<file path="config.mk">
export PLATFORM = ihp-sg13g2
export DESIGN_NAME = npu_config_interface
export DESIGN_NICKNAME = d
export VERILOG_FILES = /design/src/rtl/npu_config_interface.sv
export SDC_FILE = /design/constraint.sdc
export NUM_CORES = 1
export LEC_CHECK = 0
export BUFFER_PORTS_ARGS = -buffer_cell sg13g2_buf_2
export CAP_MARGIN = 10
export CORE_MARGIN = 24
export CORE_UTILIZATION = 50
export CTS_CLUSTER_SIZE = 8
export DETAILED_ROUTE_END_ITERATION = 7
export PLACE_DENSITY = 0.68
export SLEW_MARGIN = 20
export SYNTH_ARGS = -nofsm -noshare
export SYNTH_HDL_FRONTEND = slang
export SYNTH_SLANG_ARGS = --single-unit
</file>
<file path="constraint.sdc">
create_clock -name CKL -period 1.8 [get_ports CKL]
set_input_delay 0.27 -clock CKL [delete_from_list [all_inputs] [get_ports CKL]]
set_output_delay 0.27 -clock CKL [all_outputs]
set_load 0.01 [all_outputs]
</file>
<file path="src/rtl/npu_config_interface.sv">
// Configuration front end of the NPU: buffers 26-bit host config words in a FIFO and,
// on each pop, drives the payload and pulses the one write strobe selected by the opcode.
module npu_config_interface #(
    parameter int DEPTH  = 16,
    parameter int ADDR_W = 4
) (
    input  logic        CKL,
    input  logic        RST,
    input  logic [25:0] npu_config_interface_din,
    input  logic        npu_config_fifo_write_en,
    input  logic        npu_config_fifo_read_en,
    output logic [15:0] npu_config_dout,
    output logic        npu_config_fifo_full,
    output logic        npu_config_fifo_empty,
    output logic        npu_weight0_write_en,
    output logic        npu_weight1_write_en,
    output logic        npu_weight2_write_en,
    output logic        npu_weight3_write_en,
    output logic        npu_weight4_write_en,
    output logic        npu_weight5_write_en,
    output logic        npu_weight6_write_en,
    output logic        npu_weight7_write_en,
    output logic        npu_input_format_write_en,
    output logic        npu_output_format_write_en,
    output logic        npu_input_cnt_write_en,
    output logic        npu_output_cnt_write_en,
    output logic        npu_sched_buf_write_en,
    output logic        npu_offset_buf_write_en,
    output logic        npu_rst
);

    localparam int CNT_W = ADDR_W + 1;

    typedef enum logic [3:0] {
        OP_NOP        = 4'd0,
        OP_WEIGHT0    = 4'd1,
        OP_WEIGHT1    = 4'd2,
        OP_WEIGHT2    = 4'd3,
        OP_WEIGHT3    = 4'd4,
        OP_WEIGHT4    = 4'd5,
        OP_WEIGHT5    = 4'd6,
        OP_WEIGHT6    = 4'd7,
        OP_WEIGHT7    = 4'd8,
        OP_IN_FORMAT  = 4'd9,
        OP_OUT_FORMAT = 4'd10,
        OP_IN_CNT     = 4'd11,
        OP_OUT_CNT    = 4'd12,
        OP_SCHED_BUF  = 4'd13,
        OP_OFFSET_BUF = 4'd14,
        OP_NPU_RST    = 4'd15
    } opcode_e;

    typedef struct packed {
        logic       npu_rst;
        logic       offset_buf;
        logic       sched_buf;
        logic       output_cnt;
        logic       input_cnt;
        logic       output_format;
        logic       input_format;
        logic [7:0] weight;
    } strobe_t;

    logic [25:0]       mem [DEPTH];
    logic [ADDR_W-1:0] wr_ptr;
    logic [ADDR_W-1:0] rd_ptr;
    logic [CNT_W-1:0]  count;

    logic              do_push;
    logic              do_pop;
    logic [25:0]       head;
    opcode_e           head_op;
    logic              head_reserved_unused;
    logic              din_reserved_unused;

    strobe_t           strobe_next;
    strobe_t           strobe_q;
    logic [15:0]       dout_q;

    assign npu_config_fifo_full  = (count == CNT_W'(DEPTH));
    assign npu_config_fifo_empty = (count == '0);

    // A pop in the same cycle frees the slot the push needs, so a full FIFO still accepts it.
    assign do_pop  = npu_config_fifo_read_en && !npu_config_fifo_empty;
    assign do_push = npu_config_fifo_write_en && (!npu_config_fifo_full || do_pop);

    assign head    = mem[rd_ptr];
    assign head_op = opcode_e'(head[25:22]);

    // Reserved field travels with the word but never influences dispatch.
    assign head_reserved_unused = ^head[21:16];
    assign din_reserved_unused  = ^npu_config_interface_din[21:16];

    // NOTE: the storage array has no reset; an entry is only read after a push has written it,
    // and leaving it out of reset lets it map onto plain RAM.
    always_ff @(posedge CKL) begin
        if (do_push) begin
            mem[wr_ptr] <= npu_config_interface_din;
        end
    end

    // NOTE: all state uses non-blocking assignments so every register samples pre-edge values.
    always_ff @(posedge CKL or negedge RST) begin
        if (!RST) begin
            wr_ptr <= '0;
            rd_ptr <= '0;
            count  <= '0;
        end else begin
            if (do_push) begin
                wr_ptr <= wr_ptr + 1'b1;
            end
            if (do_pop) begin
                rd_ptr <= rd_ptr + 1'b1;
            end
            case ({do_push, do_pop})
                2'b10:   count <= count + 1'b1;
                2'b01:   count <= count - 1'b1;
                default: count <= count;
            endcase
        end
    end

    // NOTE: every field gets a default first so the decode never infers a latch.
    always_comb begin
        strobe_next = '0;
        if (do_pop) begin
            case (head_op)
                OP_WEIGHT0:    strobe_next.weight[0]     = 1'b1;
                OP_WEIGHT1:    strobe_next.weight[1]     = 1'b1;
                OP_WEIGHT2:    strobe_next.weight[2]     = 1'b1;
                OP_WEIGHT3:    strobe_next.weight[3]     = 1'b1;
                OP_WEIGHT4:    strobe_next.weight[4]     = 1'b1;
                OP_WEIGHT5:    strobe_next.weight[5]     = 1'b1;
                OP_WEIGHT6:    strobe_next.weight[6]     = 1'b1;
                OP_WEIGHT7:    strobe_next.weight[7]     = 1'b1;
                OP_IN_FORMAT:  strobe_next.input_format  = 1'b1;
                OP_OUT_FORMAT: strobe_next.output_format = 1'b1;
                OP_IN_CNT:     strobe_next.input_cnt     = 1'b1;
                OP_OUT_CNT:    strobe_next.output_cnt    = 1'b1;
                OP_SCHED_BUF:  strobe_next.sched_buf     = 1'b1;
                OP_OFFSET_BUF: strobe_next.offset_buf    = 1'b1;
                OP_NPU_RST:    strobe_next.npu_rst       = 1'b1;
                default:       strobe_next               = '0;
            endcase
        end
    end

    // Strobes last one cycle because they reload with zero whenever no pop happens.
    always_ff @(posedge CKL or negedge RST) begin
        if (!RST) begin
            strobe_q <= '0;
            dout_q   <= '0;
        end else begin
            strobe_q <= strobe_next;
            if (do_pop) begin
                dout_q <= head[15:0];
            end
        end
    end

    assign npu_config_dout            = dout_q;
    assign npu_weight0_write_en       = strobe_q.weight[0];
    assign npu_weight1_write_en       = strobe_q.weight[1];
    assign npu_weight2_write_en       = strobe_q.weight[2];
    assign npu_weight3_write_en       = strobe_q.weight[3];
    assign npu_weight4_write_en       = strobe_q.weight[4];
    assign npu_weight5_write_en       = strobe_q.weight[5];
    assign npu_weight6_write_en       = strobe_q.weight[6];
    assign npu_weight7_write_en       = strobe_q.weight[7];
    assign npu_input_format_write_en  = strobe_q.input_format;
    assign npu_output_format_write_en = strobe_q.output_format;
    assign npu_input_cnt_write_en     = strobe_q.input_cnt;
    assign npu_output_cnt_write_en    = strobe_q.output_cnt;
    assign npu_sched_buf_write_en     = strobe_q.sched_buf;
    assign npu_offset_buf_write_en    = strobe_q.offset_buf;
    assign npu_rst                    = strobe_q.npu_rst;

endmodule

</file>
==> run metrics, run 1 <==
Post-DP HPWL=between 30,000 and 40,000 um; Yosys top cell area share=between 50% and 60%; Die Y=between 200 and 300 um; YS warnings=1; Final setup viols=0; PortBufs=56; total power draw=about 33 mW; Seq cells post-synth=~360; CP peak stage delay=0.45 ns; worst setup slack after layout=between 0.15 and 0.2 ns; RSZ-0062 raised after global routing=true; Slew Limit Fails=0; Area Overhead vs Synth=18.5%; DRC Markers=0; setup TNS=0 ns; Peak Freq=approximately 610 MHz; Leak=1740 nW; Place WS=roughly 0.054 ns; area of the multi-input gates=about 11,000 um2; number of antenna violations at the first check in global routing=0; DR WL/cell=about 33 um; Synth area leaders=dfrbpq_1 (59%), mux2_1 (22%), mux4_1 (9.9%); Synth area leader=dfrbpq_1; clock root cell=buf_8; fin util=between 60% and 70%; DR vias=around 9,300; Hold Crit Class=in -> async; crit-path cells=nor4_2 -> nand3_1 -> nand3b_1 -> nor2_1 -> buf_4 -> mux2_1; clk slew on worst S/H paths=roughly 0.03 ns; mux contribution to synthesized area=31.5%; total global routing overflow=0; cell row count=64; critical path startpoint category=flop; CP required=~2 ns; Worst Setup SP=count[1]; Mapped Avg Cell Area=around 28 um2; Global Route Usage Sum=7.91%; largest net degree at the start of global routing=9; Crit-path slowest cell=nor2_1; Distinct cells, synth=35; tapcell count=0; Slew headroom=77.2%; post-synthesis cell count=~1,100; Crit path arrival time=1.83 ns; post-synthesis compound-gate area fraction=under 10%; register area=between 15,000 and 20,000 um2; Final min period=approximately 1.6 ns; fraction of layout cells with a size suffix above 1=around an eighth; Routability Congestion=a little under 0.5; Initial Utilization=51.0%; Vias/cell=~5.9; Reg2Reg Launch Point=count[1]; Mapped Area=30,300 um2; crit share post-route=91.0%; htree depth=3; crit end category=flop; Chip Width=just under 300 um; core area=59,500 um2; layout net count=~1,600; VDD IR max=about 16 mV; most frequent cell after synthesis=dfrbpq_1; max-fanout violation count=0; number of fill cells=around 2,800; Slew @ Worst Pin=roughly 0.57 ns; Iter 0 DRT Violations=slightly above 300; type of the worst setup path=reg -> reg; CTS Buf Count=between 50 and 60; Max Root-Sink Buffers=3; vias in the first global route=~10,000; sequential area share after synthesis=a little under 60%; DIE AREA=86,500 um2; XOR/XNOR Fraction of Synth Area=less than 1%; global-route wire length before repair=78,500 um; num ports=63; cts hold-fix bufs=0; Simple-Gate Fraction of Synth Area=2.65%; worst skew pair latency=about 0.32 ns; CTS tree=done; prevailing post-synth register cell=dfrbpq_1; Hold Fails Final Rpt=0; ant diodes=0; Clock Sink Count=around 360; max cap viols=0; Cell Pwr Density=915 nW/um2; Clock Skew=between 0.01 and 0.015 ns; drt pass-1 iters=4; status=completed; largest family of logic cells by synthesized area=multiplexers; Final Hold Slack=0.140 ns; CP max FO=7; Synth top cells by count=dfrbpq_1 (364), mux2_1 (360), mux4_1 (79); WL final=about 52,000 um; antenna-violating nets left=0
[cell usage in the layout, fill, tap and decap left out, drive strengths merged, types with 10 or more instances in the layout]
master,netlist,layout
inv,23,24
a22oi,18,18
dfrbpq,364,364
mux4,79,79
nand2,17,17
o21ai,24,24
nand3,10,10
mux2,360,360
nor2,32,32
tiehi,1,320
buf,112,274
[cells by family after synthesis]
| group | count (synthesis) |
|---|---|
| flops | 364 |
| buf+inv | 135 |
| compound gates | 50 |
| xor+xnor | 10 |
| simple gates | 89 |
| other cells | 1 |
| mux | 439 |
[layout make-up]
| class | count | area share, % |
|---|---|---|
| flip-flops and latches | 364 | 49.7 |
| tie cells | 320 | 6.47 |
| clock inverters | 1 | 0.0303 |
| clock buffers | 57 | 6.66 |
| multi-input cells | 588 | 30.6 |
| inverters | 23 | 0.359 |
| repair buffers | 217 | 6.19 |
[per-layer routing]
metal,GRT usage [%],wire (um),vias up,share of wire [%]
Metal3,12.7,23000,51,44
Metal1,-,-,4992,-
Metal2,19.6,28700,4263,55
Metal5,0,0,-,0
Metal4,0,327,0,0.63
[critical path, delay by kind of cell, from the launching register on]
family / cells / cell delay, ns
muxes: 1 / 0.18
DFF: 1 / 0.25
and+or+nand+nor: 4 / 0.78
buffers and inverters: 1 / 0.30
[where the power goes]
group / internal, mW / switching (mW) / total, mW
sequential: 16.2 / 1.35 / 17.6
combinational: 5.52 / 3.22 / 8.74
clock: 4.23 / 2.29 / 6.51
[registers in the layout (all words and copies together), names as in the netlist, 4 cells and up]
register / count
npu_config_dout: 16
mem: 320
count: 5
wr_ptr: 4
rd_ptr: 4
[path summary, 6_finish.rpt]
check / to / slack [ns] / cells after the start
min in group CKL: count[3] / 0.15 / 2
max in group asynchronous: npu_config_dout[6] / 1.05 / 3
max reg2reg: mem[13][0] / 0.16 / 6
max: mem[13][0] / 0.16 / 6
min: npu_output_cnt_write_en / 0.14 / 1
min reg2reg: npu_config_dout[10] / 0.30 / 2
[timing repair]
| item | in CTS | in global routing |
|---|---|---|
| setup buffers | 0 | 0 |
| gates resized for setup | 0 | 0 |
| hold endpoints to repair | 0 | 0 |
| endpoints found under the setup margin | 0 | 5 |
[through the flow]
step	cells	instance area, um2
floorplan	1407	32600
global placement	1512	33500
detailed placement	1512	33500
CTS	1570	35900
global route	1570	35900
finish	1570	35900
(Power assumes the default switching activity.)
==> run 2, diff against run 1 <==
--- a/config.mk
+++ b/config.mk
@@ -8,10 +8,11 @@
 export BUFFER_PORTS_ARGS = -buffer_cell sg13g2_buf_2
 export CAP_MARGIN = 10
 export CORE_MARGIN = 24
-export CORE_UTILIZATION = 50
+export CORE_UTILIZATION = 25
 export CTS_CLUSTER_SIZE = 8
 export DETAILED_ROUTE_END_ITERATION = 7
-export PLACE_DENSITY = 0.68
+export GPL_ROUTABILITY_DRIVEN = 0
+export PLACE_DENSITY = 0.39
 export SLEW_MARGIN = 20
 export SYNTH_ARGS = -nofsm -noshare
 export SYNTH_HDL_FRONTEND = slang
==> run 2 against run 1 <==
Register-to-register slack about the same. Non-clock buffer count rose by 4. Power increased by 2.2%. Worst setup slack improved by 0.015 ns. Clock-buffer cell count unchanged. Sequential power hardly changed. Largest cell class unchanged.
==> run metrics, run 2 (synthesized netlist as in run 1, its figures left out) <==
PortBufs=between 50 and 60; global-route wire length before repair=between 80,000 and 90,000 um; DIE AREA=157,000 um2; Max Used Layer=Metal5; worst skew pair latency=between 0.2 and 0.3 ns; RSZ-0062 raised after global routing=false; Clock Skew=around 0.007 ns; clock root cell=buf_16; commonest non-fill, non-tap cells in the layout=dfrbpq_1 (364), mux2_1 (360), tiehi (320), buf_2 (109), buf_1 (91); setup TNS=0 ns; status=completed; commonest non-fill, non-tap cell in the layout=dfrbpq_1; Die Y=roughly 400 um; Metal2 WL=a little over 30,000 um; type of the worst setup path=reg -> reg; DR vias=~9,000; Reg2Reg Launch Point=count[2]; tapcell count=0; drt pass-1 iters=5; total power draw=roughly 34 mW; RR Endpoint=mem[14][2]; CP max FO=7; Cell Pwr Density=933 nW/um2; fraction of layout cells with a size suffix above 1=12.8%; DR WL/cell=about 40 um; Max Root-Sink Buffers=3; Peak Freq=roughly 600 MHz; antenna-violating nets left=0; total global routing overflow=0; Hold Crit Class=in -> async; max-fanout violation count=0; clk slew on worst S/H paths=0.02 ns; VDD IR max=~10 mV; critical path startpoint category=flop; Crit path arrival time=between 1.5 and 2 ns; largest net degree at the start of global routing=9; R2R Setup Slk=around 0.18 ns; cell depth of the worst flop-to-flop path=7; Metal4 WL=222 um; Initial Utilization=roughly a quarter; Slew headroom=between 70% and 80%; Final Hold Slack=between 0.15 and 0.2 ns; ant diodes=0; Reg with most FFs=mem; Area Overhead vs Synth=18.7%; Chip Width=a little under 400 um; core area=120,000 um2; DRC Markers=0; CTS Buf Count=55; CP required=1.96 ns; Post-DP HPWL=between 40,000 and 50,000 um; vias in the first global route=10,500; max cap viols=0; number of fill cells=between 7,000 and 8,000; CTS tree=done; Slew Limit Fails=0; Vias/cell=5.84; cts hold-fix bufs=0; crit end category=flop; Metal3 wire len=roughly 31,000 um; Final min period=around 1.6 ns; num ports=63; number of antenna violations at the first check in global routing=0; CTS resizes=0; Global Route Usage Sum=a little over 5%; cell row count=a little over 90; Iter 0 DRT Violations=around 250; Clock Sink Count=between 300 and 400; Final setup viols=0; Setup Fix Bufs, Post-CTS=0; Leak=about 5500 nW; layout net count=1,603; Hold Fails Final Rpt=0; max FFs per register=320; register area=about 18,000 um2; htree depth=3; area of the multi-input gates=11,000 um2; crit share post-route=90.2%; Slew @ Worst Pin=~0.54 ns; WL final=62,200 um
==> run 2: cell count changes in the layout (fill, tap and decap cells not counted), sizes merged <==
cell  previous run  this run
buf            274       278
==> run 2: routing by layer <==
metal   vias up  global-route usage, %
Metal5        -                      0
Metal3       38                   9.57
Metal4        6                      0
Metal2     4190                   11.0
Metal1     4964                      -
==> run 2: layout make-up <==
cell class                 count  area share [%]
timing repair buffer         221            5.82
clock inverter                 1          0.0303
tie                          320            6.46
sequential                   364            49.6
multi-input combinational    588            30.6
clock buffer                  57            7.19
inverter                      23           0.358
==> run 2: critical path: stages (launching register included) <==
cell and delay, ns:
dfrbpq_1 0.21, nor4_2 0.18, nand3_1 0.33, nand3_1 0.17, buf_1 0.12, nor2_2 0.11
buf_2 0.20, mux2_1 0.17
==> run 2: power by group <==
part	internal (mW)	switching, mW
registers	16.2	1.31
clock network	4.61	2.52
logic	5.45	3.42
total	26.3	7.25
==> run 2: stage by stage <==
step | util (%) | std cells | cell area, um2 | setup WS (ns)
final | 30.0 | 1574 | 36000 | 0.177
after global routing | 30.0 | 1574 | 36000 | 0.0102
after CTS | 30.0 | 1574 | 36000 | 0.124
after detailed placement | 27.9 | 1516 | 33400 | 0.0883
after global placement | 27.9 | 1516 | 33400 | 0.116
after floorplan | - | 1407 | 32600 | 0.542
==> run 2: worst max-delay path by stage <==
stage          cells after the start                      from  slack, ns                   to
6_report                           7                  count[2]       0.18           mem[14][2]
5_1_grt                            7                  count[3]       0.01           mem[14][6]
4_1_cts                            7                  count[3]       0.12           mem[14][0]
3_5_place_dp                       8   npu_config_fifo_read_en       0.09           mem[14][6]
3_3_place_gp                       6  npu_config_fifo_write_en       0.12            mem[4][6]
2_1_floorplan                      7                 rd_ptr[0]       0.54  npu_config_dout[10]
==> run 3, diff against run 2 <==
==> constraint.sdc (replaced) <==
create_clock -name CKL -period 1.7 [get_ports CKL]
set_input_delay 0.255 -clock CKL [delete_from_list [all_inputs] [get_ports CKL]]
set_output_delay 0.255 -clock CKL [all_outputs]
set_load 0.01 [all_outputs]
==> run 3 against run 2 <==
Sequential cell count is the same. First-iteration DRC count down 12%. Design area is 0.88% higher. Global-route usage decreased by 0.11 points. Sequential power increased by 6%. Hold slack got worse by 0.010 ns. Highest routed layer is now Metal4.
==> run metrics, run 3 (synthesized netlist as in run 1, its figures left out) <==
worst setup slack after layout=approximately 0.14 ns; RR Endpoint=npu_weight2_write_en; Slew @ Worst Pin=around 0.48 ns; Cell Int Power=about 28 mW; commonest non-fill, non-tap cell in the layout=dfrbpq_1; cell depth of the worst flop-to-flop path=7; DR WL/cell=between 30 and 40 um; Worst Setup EP=npu_weight2_write_en; VDD IR max=13.2 mV; Post-DP HPWL=approximately 45,000 um; fraction of layout cells with a size suffix above 1=13.5%; CP bufs+invs=2; Peak Freq=roughly 640 MHz; RSZ-0062 raised after global routing=false; Place WS=about 0.08 ns; DR vias=between 9,000 and 10,000; Clk pwr share=a little over a fifth; layout net count=between 1,500 and 2,000; total global routing overflow=0; Cell Pwr Density=approximately 1000 nW/um2; worst skew pair latency=0.29 ns; Reg power frac=52.1%; fin util=between 30% and 40%; drt pass-1 iters=4; Slew headroom=~80%; CP peak stage delay=0.29 ns; Gate power share=a little over a quarter; critical path startpoint category=flop; max FFs per register=320; clk slew on worst S/H paths=0.02 ns; CTS tree=done; max-fanout violation count=0; Iter 0 DRT Violations=223; Reg with most FFs=mem; CP required=1.86 ns; Reg2Reg Launch Point=count[2]; clock root cell=buf_16; status=completed; Crit-path slowest cell=or4_1; Die Y=between 300 and 400 um; setup TNS=0 ns; Max Root-Sink Buffers=3; tapcell count=0; crit end category=flop; Switching Power=about 7.7 mW; ant diodes=0; Area Overhead vs Synth=19.8%; CP max FO=5; number of antenna violations at the first check in global routing=0; total power draw=about 36 mW; Worst path depth=7; antenna-violating nets left=0; Final Hold Slack=~0.17 ns; Hold Crit Class=in -> async; DIE AREA=approximately 160,000 um2; Crit path max-delay family=compound AO/OA/AOI/OAI gates; core area=around 120,000 um2; htree depth=3; DRC Markers=0; Clock Sink Count=around 360; Clock Skew=between 0.007 and 0.008 ns; crit share post-route=92.0%; Worst Setup SP=count[2]; Final setup viols=0; Sw Ratio=21.6%; num ports=between 60 and 70; Leak=about 5500 nW; cell row count=91; Global Route Usage Sum=approximately 5.0%; vias in the first global route=10,600; PortBufs=56; Hold Fails Final Rpt=0; Initial Utilization=around 25%; R2R Setup Slk=~0.14 ns; WL final=a little over 60,000 um; Vias/cell=about 5.9; cts hold-fix bufs=0; type of the worst setup path=reg -> reg; commonest non-fill, non-tap cells in the layout=dfrbpq_1 (364), mux2_1 (360), tiehi (320), buf_2 (96), buf_1 (87); global-route wire length before repair=a little under 90,000 um; max cap viols=0; largest net degree at the start of global routing=9; CTS Buf Count=55; Final min period=about 1.6 ns; Chip Width=around 400 um; Crit path arrival time=roughly 1.7 ns; crit-path cells=buf_1 -> or4_1 -> o21ai_1 -> buf_1 -> nor3_1 -> o21ai_1 -> nor2_1; Slew Limit Fails=0
run 3: cell type report:
class / instances / area [um2]
flip-flops and latches: 364 / 17800
multi-input cells: 588 / 11000
fillers: 7580 / 83400
clock inverters: 1 / 10.9
tie cells: 320 / 2320
clock buffers: 57 / 2590
inverters: 23 / 129
repair buffers: 227 / 2410
run 3: stage by stage:
stage,std cells,area (um2)
after global placement,1521,33700
after detailed placement,1521,33700
final,1580,36300
after global routing,1580,36300
after floorplan,1407,32600
after CTS,1579,36300
run 3: layer usage:
metal	track usage (%)	vias to the layer above	routed length (um)
Metal2	10.7	4272	30000
Metal3	9.39	18	30700
Metal4	0	0	128
Metal1	-	4990	-
Metal5	0	-	0
run 3: repair_timing:
item	CTS	global route
endpoints found under the setup margin	0	47
resized for setup	0	1
setup buffers	0	1
run 3: worst min path at each step:
stage | slack [ns] | depth (start not counted) | endpoint
6_report | 0.17 | 1 | npu_config_dout[12]
5_1_grt | 0.1 | 1 | npu_config_dout[12]
4_1_cts | 0.1 | 1 | npu_config_dout[12]
3_5_place_dp | 0.28 | 1 | wr_ptr[1]
3_3_place_gp | 0.28 | 1 | wr_ptr[1]
2_1_floorplan | 0.30 | 1 | wr_ptr[0]
run 3: power groups by stage:
stage | Sequential [mW] | Clock, mW | Combinational (mW)
final | 18.6 | 7.54 | 9.49
after CTS | 18.6 | 7.68 | 9.74
after floorplan | 18.2 | 0 | 7.45
after detailed placement | 18.7 | 0 | 9.68
after global routing | 18.9 | 8.00 | 10.4
after global placement | 18.7 | 0 | 9.64
run 3: worst register-to-register path, stage by stage (launching register included):
cell      delay [ns]
dfrbpq_1        0.18
buf_1           0.10
or4_1           0.29
o21ai_1         0.27
buf_1           0.21
nor3_1          0.09
o21ai_1         0.21
nor2_1          0.08
